--- config.mk ---
export PLATFORM = ihp-sg13g2
export DESIGN_NAME = if_stage_prefetch
export DESIGN_NICKNAME = d
export VERILOG_FILES = /design/src/rtl/if_stage_prefetch.sv
export SDC_FILE = /design/constraint.sdc
export NUM_CORES = 1
export LEC_CHECK = 0
export ABC_AREA = 1
export BUFFER_PORTS_ARGS = -buffer_cell sg13g2_buf_2
export CAP_MARGIN = 20
export CORE_ASPECT_RATIO = 2
export CORE_MARGIN = 35
export CORE_UTILIZATION = 55
export CTS_CLUSTER_SIZE = 6
export DETAILED_ROUTE_END_ITERATION = 7
export HOLD_SLACK_MARGIN = 0.06
export PLACE_DENSITY = 0.79
export RECOVER_POWER = 50
export SYNTH_ARGS = -nofsm -noshare
export SYNTH_HDL_FRONTEND = slang
export SYNTH_SLANG_ARGS = --single-unit
export TNS_END_PERCENT = 30
--- constraint.sdc ---
create_clock -name clk -period 3.4 [get_ports clk]
set_input_delay 0.51 -clock clk [delete_from_list [all_inputs] [get_ports clk]]
set_output_delay 0.51 -clock clk [all_outputs]
set_load 0.05 [all_outputs]
--- src/rtl/if_stage_prefetch.sv ---
`default_nettype none
//==============================================================================
// if_stage_prefetch : instruction-fetch stage with a credit-limited prefetch queue
// Optional macro IF_PERF_COUNTERS_EN adds saturating performance counters.
// Revision: 1.0
//==============================================================================
module if_stage_prefetch #(
    parameter int unsigned              BIT_NUMBER = 32,
    parameter int unsigned              FIFO_DEPTH = 4,
    parameter logic [BIT_NUMBER-1:0]    RESET_PC   = '0,
    parameter logic [BIT_NUMBER-1:0]    PC_STEP    = BIT_NUMBER'(4)
) (
    input  logic                    clk,
    input  logic                    rst,
    input  logic                    freeze,
    input  logic                    branch_taken,
    input  logic [BIT_NUMBER-1:0]   branch_address,
    output logic                    imem_req,
    output logic [BIT_NUMBER-1:0]   imem_addr,
    input  logic                    imem_gnt,
    input  logic                    imem_rvalid,
    input  logic [BIT_NUMBER-1:0]   imem_rdata,
    output logic                    if_valid,
    output logic [BIT_NUMBER-1:0]   instruction,
    output logic [BIT_NUMBER-1:0]   pc
`ifdef IF_PERF_COUNTERS_EN
    ,
    output logic [31:0]             perf_fetched,
    output logic [31:0]             perf_squashed,
    output logic [31:0]             perf_empty_cycles
`endif
);

    localparam int unsigned         c_PTR_W     = $clog2(FIFO_DEPTH);
    localparam int unsigned         c_CNT_W     = $clog2(FIFO_DEPTH + 1);
    localparam logic [c_CNT_W:0]    c_DEPTH_EXT = (c_CNT_W + 1)'(FIFO_DEPTH);
    localparam logic [c_CNT_W-1:0]  c_DEPTH_CNT = c_CNT_W'(FIFO_DEPTH);
    localparam logic [c_PTR_W-1:0]  c_PTR_ONE   = c_PTR_W'(1);

    logic [BIT_NUMBER-1:0]  r_fetch_pc;
    logic [BIT_NUMBER-1:0]  r_q_instr [FIFO_DEPTH];
    logic [BIT_NUMBER-1:0]  r_q_pc    [FIFO_DEPTH];
    logic [BIT_NUMBER-1:0]  r_af_addr [FIFO_DEPTH];
    logic [c_PTR_W-1:0]     r_rd_ptr, r_wr_ptr, r_af_rd, r_af_wr;
    logic [c_CNT_W-1:0]     r_count, r_outstanding, r_drop;
    logic                   r_run;

    logic                   w_if_valid, w_issue, w_discard, w_push, w_pop;
    logic [c_CNT_W-1:0]     w_out_after_rsp;

    assign w_if_valid      = (r_count != '0);
    assign w_issue         = imem_req && imem_gnt;
    assign w_discard       = imem_rvalid && (r_drop != '0);
    assign w_push          = imem_rvalid && (r_drop == '0);
    assign w_pop           = w_if_valid && !freeze;
    assign w_out_after_rsp = r_outstanding - c_CNT_W'(imem_rvalid);

    // Credit: buffered plus in-flight words never exceed the queue size
    assign imem_req  = r_run && !branch_taken &&
                       (({1'b0, r_count} + {1'b0, r_outstanding}) < c_DEPTH_EXT);
    assign imem_addr = r_fetch_pc;

    assign if_valid    = w_if_valid;
    assign instruction = w_if_valid ? r_q_instr[r_rd_ptr] : '0;
    assign pc          = w_if_valid ? (r_q_pc[r_rd_ptr] + PC_STEP) : '0;

    always_ff @(posedge clk or negedge rst) begin
        if (!rst) begin
            r_run         <= 1'b0;
            r_fetch_pc    <= RESET_PC;
            r_rd_ptr      <= '0;
            r_wr_ptr      <= '0;
            r_af_rd       <= '0;
            r_af_wr       <= '0;
            r_count       <= '0;
            r_outstanding <= '0;
            r_drop        <= '0;
        end else begin
            r_run <= 1'b1;
            if (branch_taken) begin
                // Everything still in flight belongs to the old path
                r_fetch_pc    <= branch_address;
                r_rd_ptr      <= '0;
                r_wr_ptr      <= '0;
                r_af_rd       <= '0;
                r_af_wr       <= '0;
                r_count       <= '0;
                r_outstanding <= w_out_after_rsp;
                r_drop        <= w_out_after_rsp;
            end else begin
                if (w_issue) begin
                    r_fetch_pc <= r_fetch_pc + PC_STEP;
                    r_af_wr    <= r_af_wr + c_PTR_ONE;
                end
                if (w_push) begin
                    r_wr_ptr <= r_wr_ptr + c_PTR_ONE;
                    r_af_rd  <= r_af_rd + c_PTR_ONE;
                end
                if (w_pop) begin
                    r_rd_ptr <= r_rd_ptr + c_PTR_ONE;
                end
                r_outstanding <= r_outstanding + c_CNT_W'(w_issue) - c_CNT_W'(imem_rvalid);
                r_drop        <= r_drop - c_CNT_W'(w_discard);
                r_count       <= r_count + c_CNT_W'(w_push) - c_CNT_W'(w_pop);
            end
        end
    end

    always_ff @(posedge clk) begin
        if (!branch_taken && w_issue) begin
            r_af_addr[r_af_wr] <= r_fetch_pc;
        end
        if (!branch_taken && w_push) begin
            r_q_instr[r_wr_ptr] <= imem_rdata;
            r_q_pc[r_wr_ptr]    <= r_af_addr[r_af_rd];
        end
    end

`ifndef SYNTHESIS
    always_ff @(posedge clk) begin
        if (rst && !branch_taken && w_push) begin
            assert (r_count != c_DEPTH_CNT);
        end
    end
`endif

`ifdef IF_PERF_COUNTERS_EN
    logic [c_CNT_W:0]   w_sq_inc;
    logic [32:0]        w_sq_sum;

    assign w_sq_inc = branch_taken ? ({1'b0, r_count} + (c_CNT_W + 1)'(imem_rvalid))
                                   : (c_CNT_W + 1)'(w_discard);
    assign w_sq_sum = {1'b0, perf_squashed} + 33'(w_sq_inc);

    always_ff @(posedge clk or negedge rst) begin
        if (!rst) begin
            perf_fetched      <= '0;
            perf_squashed     <= '0;
            perf_empty_cycles <= '0;
        end else begin
            if (w_issue && (perf_fetched != '1)) begin
                perf_fetched <= perf_fetched + 32'd1;
            end
            perf_squashed <= w_sq_sum[32] ? '1 : w_sq_sum[31:0];
            if (!w_if_valid && !branch_taken && (perf_empty_cycles != '1)) begin
                perf_empty_cycles <= perf_empty_cycles + 32'd1;
            end
        end
    end
`endif

endmodule
`default_nettype wire

After elaboration in Yosys (flattened, before gate mapping)
Memory sizes are Yosys's and may differ from the RTL's. Cells that the tools add are included.

Register bits: 50. Memory bits (writable): 384. Memories kept: 3. Word-level logic and storage cells: 61. Bits of input ports: 70. Output and inout bits: 98.

Memory list: r_af_addr (words 4, width 32, read ports 1, clocked after Yosys merged registers in 0, wr ports 1, RTL line 43) `logic [BIT_NUMBER-1:0] r_af_addr [FIFO_DEPTH];`; r_q_instr (words 4, width 32, read ports 1, clocked after Yosys merged registers in 0, wr ports 1, RTL line 41) `logic [BIT_NUMBER-1:0] r_q_instr [FIFO_DEPTH];`; r_q_pc (words 4, width 32, read ports 1, clocked after Yosys merged registers in 0, wr ports 1, RTL line 42) `logic [BIT_NUMBER-1:0] r_q_pc [FIFO_DEPTH];`.

Muxes and demuxes: 19. Reductions and logical operators: 16. Add/sub/neg operators: 13. Magnitude comparators: 1.

Operator list (count): $mux 32 (4); $add 32x3->32 const B (2); $mux 2 (8); $sub 3x1->3 (4); $mux 3 (3); $add 2x1->2 const B (4); $logic_and 1x1->1 (8); $add 3x1->3 (2); $reduce_bool 2->1 (3); $reduce_bool 3->1 (2); $add 3x3->4 (1); $lt 4x3->1 const B (1); $mux 1 (4); $logic_not 3->1 (1); $logic_not 1->1 (2).

Longest topological paths before layout
Gate-level depths: netlist of the first run.

Word-level depth: 7. Mapped depth: 31. Gate-level depth less buffers: 30.

Worst setup path before layout of the first run
OpenSTA, ideal clock, no wires.

Path kind: register to output. From: reg r_rd_ptr[0]. To: out pc[29]. Arrival time: 2.670 ns. Slack: 0.220 ns. Required time: 2.890 ns. Buffers on the path: 6. Cell stages (with the launch flop): 22. Cells stage by stage: dfrbpq_1 buf_16 buf_16 buf_8 nand2_1 nand3_1 and2_1 nand4_1 nor3_2 nand4_1 buf_4 nor3_2 nand4_1 nor3_2 nand4_1 buf_4 nor3_2 nand4_1 buf_4 inv_1 a22oi_1 nor3_1.

Longest elaborated chain between the ends: 3.

RTL lines: start: declaration (RTL line 44) `logic [c_PTR_W-1:0] r_rd_ptr, r_wr_ptr, r_af_rd, r_af_wr;`; start signal: assignment (RTL line 100) `r_rd_ptr <= r_rd_ptr + c_PTR_ONE;`; $mem_v2 4x32; $add 32x3->32 (RTL line 65) `assign pc = w_if_valid ? (r_q_pc[r_rd_ptr] + PC_STEP) : '0;`; $mux 32 (RTL line 65); end: declaration (RTL line 25) `output logic [BIT_NUMBER-1:0] pc`.

No other way between the ends.

Worst setup path in the final report of the first run
From: reg r_rd_ptr[0]. To: out pc[3].

Same word-level chain as after synthesis.

==> results of run 1 <==
[power groups by stage]
stage               Clock [uW]  Combinational [uW]  Sequential (uW)
floorplan                    0                2560             8360
global placement             0                3520             8380
detailed placement           0                3610             8420
CTS                       5900                3810             8380
global route              6090                4190             8440
finish                    5870                3800             8370
[final cells by class]
type | instances | area share (%)
Multi-Input combinational cell | 1529 | 29.69
Clock inverter | 1 | 0.02293
Tie cell | 385 | 5.886
Sequential cell | 434 | 44.79
Clock buffer | 97 | 9.268
Inverter | 187 | 2.179
Timing Repair Buffer | 465 | 8.168
[flip-flops by register name, summed over array words and instances, names as in the netlist]
register       count
r_af_wr            2
r_af_rd            2
r_wr_ptr           2
r_af_addr        128
r_run              1
r_count            3
r_q_pc           128
r_drop             3
r_rd_ptr           2
imem_addr         32
r_outstanding      3
r_q_instr        128
[Yosys cell counts]
master    instances
nor2_1           42
o21ai_1         379
nand2_2          19
buf_8             5
buf_16            2
nor2b_1           4
nand3b_1          3
nor2b_2           1
xor2_1            3
dfrbpq_1        434
buf_1           203
a21oi_1         212
a21o_1            1
a22oi_1          67
buf_4             3
inv_2             1
nand2b_1         67
mux2_1           84
xnor2_1          21
nand3_1          83
nor2_2           14
tiehi             1
and2_1            4
nor3_1           15
nand4_1           5
nand2_1         496
or2_1             2
buf_2             1
a221oi_1          2
nor3_2            5
inv_1           185
inv_8             1
[worst paths after layout]
check / start / endpoint / slack (ns) / cells past startpoint
setup / recovery: r_rd_ptr[0] / pc[3] / -0.04 / 32
hold / removal: r_q_instr[1][1] / r_q_instr[1][1] / 0.29 / 2
setup reg to reg: imem_addr[4] / imem_addr[30] / 0.36 / 30
hold reg to reg: r_q_instr[1][1] / r_q_instr[1][1] / 0.29 / 2
max in group asynchronous: rst / r_drop[1] / 2.08 / 4
min in group asynchronous: rst / imem_addr[16] / 0.55 / 1
[cells by family after synthesis]
group | Yosys count
mux | 84
flops | 434
compound gates | 661
other cells | 1
simple gates | 760
xor+xnor | 24
buf+inv | 401
[per-layer routing]
layer	wire (microns)	track usage [%]	share of wire, %
Metal5	13	0	0.016
Metal4	3933	0.4929	5.0
Metal3	31630	12.84	40
Metal2	43440	24.09	55
[worst reg2reg max path, delay by kind of cell (launching register included)]
family	cells	stage delay, ns
AND/OR/NAND/NOR	28	2.54
buffers and inverters	2	0.20
flip-flops	1	0.19
[cells in the final DEF, fill, tap and decap left out, types with 21 or more instances in the layout]
master,count
mux2_1,84
nor2_1,42
nand2b_1,67
a21oi_1,210
nand2_1,494
nand3_1,83
tiehi,385
a22oi_1,67
buf_16,97
nand2_2,21
inv_1,184
buf_2,150
buf_1,297
o21ai_1,379
dfrbpq_1,433
xnor2_1,21
[per-stage QoR]
stage,util (%),hold WS [ns]
after floorplan,-,0.2657
after global placement,62.45,0.2752
after detailed placement,62.45,0.2796
after CTS,69.75,0.2875
after global routing,69.70,0.2950
final,69.70,0.2850
[timing repair]
item,4_1_cts,5_1_grt
setup buffers,48,7
resized for setup,41,20
endpoints found under the setup margin,10,12
pin swaps,17,17
==> results.py, run 1 <==
metrics = {
    "global_routing": {
        "grt.total_usage_pct": 9.075,
        "grt_max_degree": 17,
        "grt_pass1_vias": 17770,
        "antenna_found_initial": 0,
        "grt_pass1_wl_mm": 123.0,
        "overflow": 0,
    },
    "synth": {
        "synth_warnings": 1,
        "avgSynthCellArea_sq_um": 16.10,
        "syn_area_sq_um": 38080,
        "synthMuxAreaShare_pct": 4.003,
        "yosys.area_share.simple_pct": 15.86,
        "ys_seq_area_share_pct": 55.84,
        "synth_compound_area_share_pct": 16.10,
        "synth_top_area_cell": "dfrbpq_1",
        "synth_comb_area_leader": "compound AO/OA/AOI/OAI gates",
        "synth_top_area_share_pct": 55.84,
        "synth_area_leaders": "dfrbpq_1, nand2_1, o21ai_1, a21oi_1, mux2_1",
        "netlist_instances": 2365,
        "ys_ff_latch": 434,
        "synth_xor_area_share_pct": 0.9149,
        "synth_cell_types": 32,
    },
    "power": {
        "p_int_uw": 13410,
        "cellPowerDensity_nw_per_um2": 380.2,
        "irDropWorstVdd_mv": 5.595,
        "p_comb_share_pct": 21.1,
        "p_sw_share_pct": 25.68,
        "p_clk_share_pct": 32.5,
        "total_power_uw": 18050,
        "leakage_uw": 1.618,
        "power_frac_seq_pct": 46.4,
        "p_sw_uw": 4634,
    },
    "placed_design": {
        "place_area_sq_um": 42530,
        "placed_cells": 2951,
        "port_buffers": 167,
        "place_ws_ns": -0.1527,
        "gp_congestion": 0.5216,
        "dpl.hpwl_mm": 60.12,
    },
    "clock_network": {
        "cts_buffers": 90,
        "clockBufferDepth": 3,
        "cts.sinks": 434,
        "postCtsHoldBufs": 0,
        "cts_root_buf": "buf_16",
        "worstSkewPairLatency_ns": 0.32,
        "htree_levels": 4,
        "cts_tree": "built",
        "clk_pin_slew_ns": 0.02,
    },
    "die": {
        "coreArea_sq_um": 68110,
        "dieWidth_microns": 256.1,
        "start_util_pct": 55.91,
        "die-area_sq_um": 113200,
        "nWellTaps": 0,
        "num_io_pins": 168,
        "dieHeight_microns": 442.1,
        "num_rows": 97,
    },
    "sta": {
        "relSlewSlack_pct": 71.83,
        "period_share_pct": 101.2,
        "hold_viol_final": 0,
        "setup_ws_ns": -0.04048,
        "min_period_ns": 3.440,
        "setup_viol": 8,
        "setup_tns_ns": -0.2280,
        "drv_fanout": 1,
        "rsz0062_at_grt": "true",
        "clock_skew_ns": 0.005984,
        "fmax_mhz": 290.7,
        "slew_viol_final": 0,
        "worst_pin_slew_ns": 0.7063,
    },
    "setup_path": {
        "cp-start-kind": "flop",
        "worst-setup-path-type": "reg2out",
        "cpLargestDelayFamily": "buffers and inverters",
        "crit_path_end_kind": "output port",
        "crit_top_cell": "buf_1",
        "required_ns": 2.89,
        "slowest_delay_ns": 0.26,
        "cp_num_buf_inv": 27,
        "cpMaxStageDelayCell": "dfrbpq_2",
        "critPathMaxFanout": 5,
        "cp.arrival_ns": 2.93,
    },
    "detailed_routing": {
        "dr.first_iter.drc_count": 1105,
        "ant_nets": 0,
        "wire_per_inst_microns": 25.51,
        "vias": 18070,
        "post_drt_via_cell_ratio": 5.834,
        "totalWireLength_mm": 79.02,
        "drc_errors": 0,
        "dr.pass1.iters": 5,
    },
    "cells_and_area": {
        "fin_nets": 3162,
        "diodes": 0,
        "fin_cells": 3098,
        "area_growth_pct": 24.67,
        "stdcell_area_sq_um": 47470,
        "multiInputGateArea_sq_um": 14090,
        "fillers": 3135,
        "seqCellArea_sq_um": 21260,
        "drive_above_1_share_pct": 10.26,
    },
    "run": {
        "cap_violations": 0,
    },
    "min_path": {
        "hold_path_class": "reg2reg",
    },
    "run_status": {
        "run_status": "complete, but fails checks",
        "violations": "fanout limit, setup timing",
    },
}
Note: power is estimated with default switching activity, not from simulation.
==> run 2, diff against run 1 <==
--- a/config.mk
+++ b/config.mk
@@ -11,6 +11,7 @@
 export CORE_ASPECT_RATIO = 2
 export CORE_MARGIN = 35
 export CORE_UTILIZATION = 55
+export CTS_BUF_LIST = sg13g2_buf_4
 export CTS_CLUSTER_SIZE = 6
 export DETAILED_ROUTE_END_ITERATION = 7
 export HOLD_SLACK_MARGIN = 0.06
==> run 2 against run 1 <==
The flow still finishes with violations (fanout limit, setup timing); power fell by 20%; die area unchanged; core utilization decreased by 3.9 points; routed wire length fell by 0.82%; worst hold slack worse by 0.072 ns; register-to-register slack better by 0.02 ns; sequential power down 0.5%; clock power is 62% lower; clock skew rose by 0.012 ns; combinational power up 2%; critical path depth is 2 higher; first-iteration DRC count increased by 0.90%.
==> results.py, run 2 (synthesized netlist as in run 1, its figures left out) <==
metrics = {
    "setup_path": {
        "r2r-start": "imem_addr[2]",
        "crit_top_cell": "buf_1",
        "cp-startpoint": "r_rd_ptr[1]",
        "crit_path_end_kind": "output port",
        "cp.arrival_ns": 3.40,
        "worst-setup-path-type": "reg2out",
        "r2r_end": "imem_addr[30]",
        "required_ns": 2.89,
        "reg2reg_slack_ns": 0.38,
        "cp-start-kind": "flop",
        "cpMaxStageDelayCell": "dfrbpq_1",
        "slowest_delay_ns": 0.22,
        "rr_worst_depth": 30,
        "critPathMaxFanout": 8,
    },
    "power": {
        "irDropWorstVdd_mv": 9.434,
        "p_clk_share_pct": 15.5,
        "p_sw_share_pct": 28.35,
        "p_comb_share_pct": 26.8,
        "p_sw_uw": 4093,
        "p_int_uw": 10340,
        "cellPowerDensity_nw_per_um2": 322.2,
        "leakage_uw": 1.677,
        "power_frac_seq_pct": 57.7,
    },
    "clock_network": {
        "worstSkewPairLatency_ns": 0.46,
        "clockBufferDepth": 3,
        "cts.sinks": 434,
        "clk_pin_slew_ns": 0.04,
        "cts_root_buf": "buf_4",
        "cts_tree": "built",
        "cts_buffers": 91,
        "htree_levels": 4,
        "postCtsHoldBufs": 0,
    },
    "sta": {
        "setup_tns_ns": -3.281,
        "fmax_mhz": 256.0,
        "period_share_pct": 114.9,
        "worst_pin_slew_ns": 0.6771,
        "slew_viol_final": 0,
        "timing.hold.ws_ns": 0.2127,
        "clock_skew_ns": 0.01803,
        "setup_ws_ns": -0.5065,
        "min_period_ns": 3.907,
        "rsz0062_at_grt": "true",
        "setup_viol": 12,
        "drv_fanout": 1,
        "relSlewSlack_pct": 73.00,
        "hold_viol_final": 0,
    },
    "cells_and_area": {
        "seqCellArea_sq_um": 21260,
        "mostFrequentLayoutCell": "nand2_1",
        "top_regs": "r_af_addr x128, r_q_instr x128, r_q_pc x128",
        "final_cell_mix": "nand2_1, dfrbpq_1, tiehi",
        "fillers": 3422,
        "area_growth_pct": 17.63,
        "fin_nets": 3192,
        "fin_cells": 3133,
        "multiInputGateArea_sq_um": 14110,
        "diodes": 0,
        "drive_above_1_share_pct": 10.18,
    },
    "global_routing": {
        "grt.total_usage_pct": 8.795,
        "antenna_found_initial": 0,
        "grt_pass1_vias": 17590,
        "grt_pass1_wl_mm": 119.6,
        "overflow": 0,
        "grt_max_degree": 17,
    },
    "detailed_routing": {
        "vias": 18110,
        "totalWireLength_mm": 78.37,
        "ant_nets": 0,
        "wire_per_inst_microns": 25.01,
        "dr.pass1.iters": 5,
        "drc_errors": 0,
        "post_drt_via_cell_ratio": 5.782,
        "dr.first_iter.drc_count": 1115,
    },
    "die": {
        "dieWidth_microns": 256.1,
        "num_io_pins": 168,
        "start_util_pct": 55.91,
        "num_rows": 97,
        "dieHeight_microns": 442.1,
        "coreArea_sq_um": 68110,
        "nWellTaps": 0,
        "die-area_sq_um": 113200,
    },
    "placed_design": {
        "port_buffers": 167,
        "gp_congestion": 0.5216,
        "dpl.hpwl_mm": 60.12,
        "placed_cells": 2951,
    },
    "min_path": {
        "hold_path_class": "in2reg",
        "hold_end": "imem_addr[0]",
        "hp-start": "branch_address[0]",
        "whs_path_depth": 3,
    },
    "run_status": {
        "run_status": "complete, but fails checks",
        "violations": "fanout limit, setup timing",
    },
    "run": {
        "cap_violations": 0,
    },
}
## run 2: how the worst max path moves through the flow
stage | cells past startpoint | endpoint | slack, ns
2_1_floorplan | 21 | pc[29] | 0.22
5_1_grt | 34 | pc[2] | -0.71
3_5_place_dp | 21 | pc[31] | -0.15
6_report | 34 | pc[2] | -0.51
4_1_cts | 22 | pc[31] | -0.33
3_3_place_gp | 21 | pc[31] | -0.05
## run 2: critical path: cells and delay by family (launching register included)
kind	cells	cell delay, ns
AO/OA/AOI/OAI	1	0.11
flip-flops	1	0.22
AND/OR/NAND/NOR	1	0.14
buffers and inverters	32	2.45
## run 2: final cells by class
class	count	area share, %
multi-input combinational	1529	31.50
clock inverter	7	0.1013
timing repair buffer	494	9.235
tie	385	6.238
inverter	187	2.313
sequential	434	47.47
clock buffer	97	3.143
## run 2: per-stage QoR
stage / cell area [sq um] / setup WS (ns) / power, uW / utilization (%)
finish: 44790 / -0.5065 / 14430 / 65.77
global route: 44790 / -0.7141 / 15100 / 65.77
CTS: 44560 / -0.3267 / 14370 / 65.42
detailed placement: 42530 / -0.1527 / 12030 / 62.45
global placement: 42530 / -0.05210 / 11900 / 62.45
floorplan: 40870 / 0.2203 / 10920 / -
## run 2: routing by layer
metal	part of all wire, %	GRT usage (%)	routed length [microns]	vias up
Metal1	-	-	-	9294
Metal2	54	22.88	42100	8177
Metal3	40	12.75	31490	641
Metal4	6.1	0.5638	4781	2
Metal5	0.0013	0	1	-
## run 2: timing repair
action                                 in CTS  in global routing
endpoints found under the hold margin       0                  0
setup endpoints to repair                  11                 16
pin swaps                                  17                 18
resized for setup                          42                 22
setup buffers                              48                 45
## run 2: power groups by stage
stage,combinational [uW],sequential [uW],clock [uW]
4_1_cts,3790,8330,2250
2_1_floorplan,2560,8360,0
3_3_place_gp,3520,8380,0
3_5_place_dp,3610,8420,0
6_report,3860,8330,2240
5_1_grt,4260,8380,2450
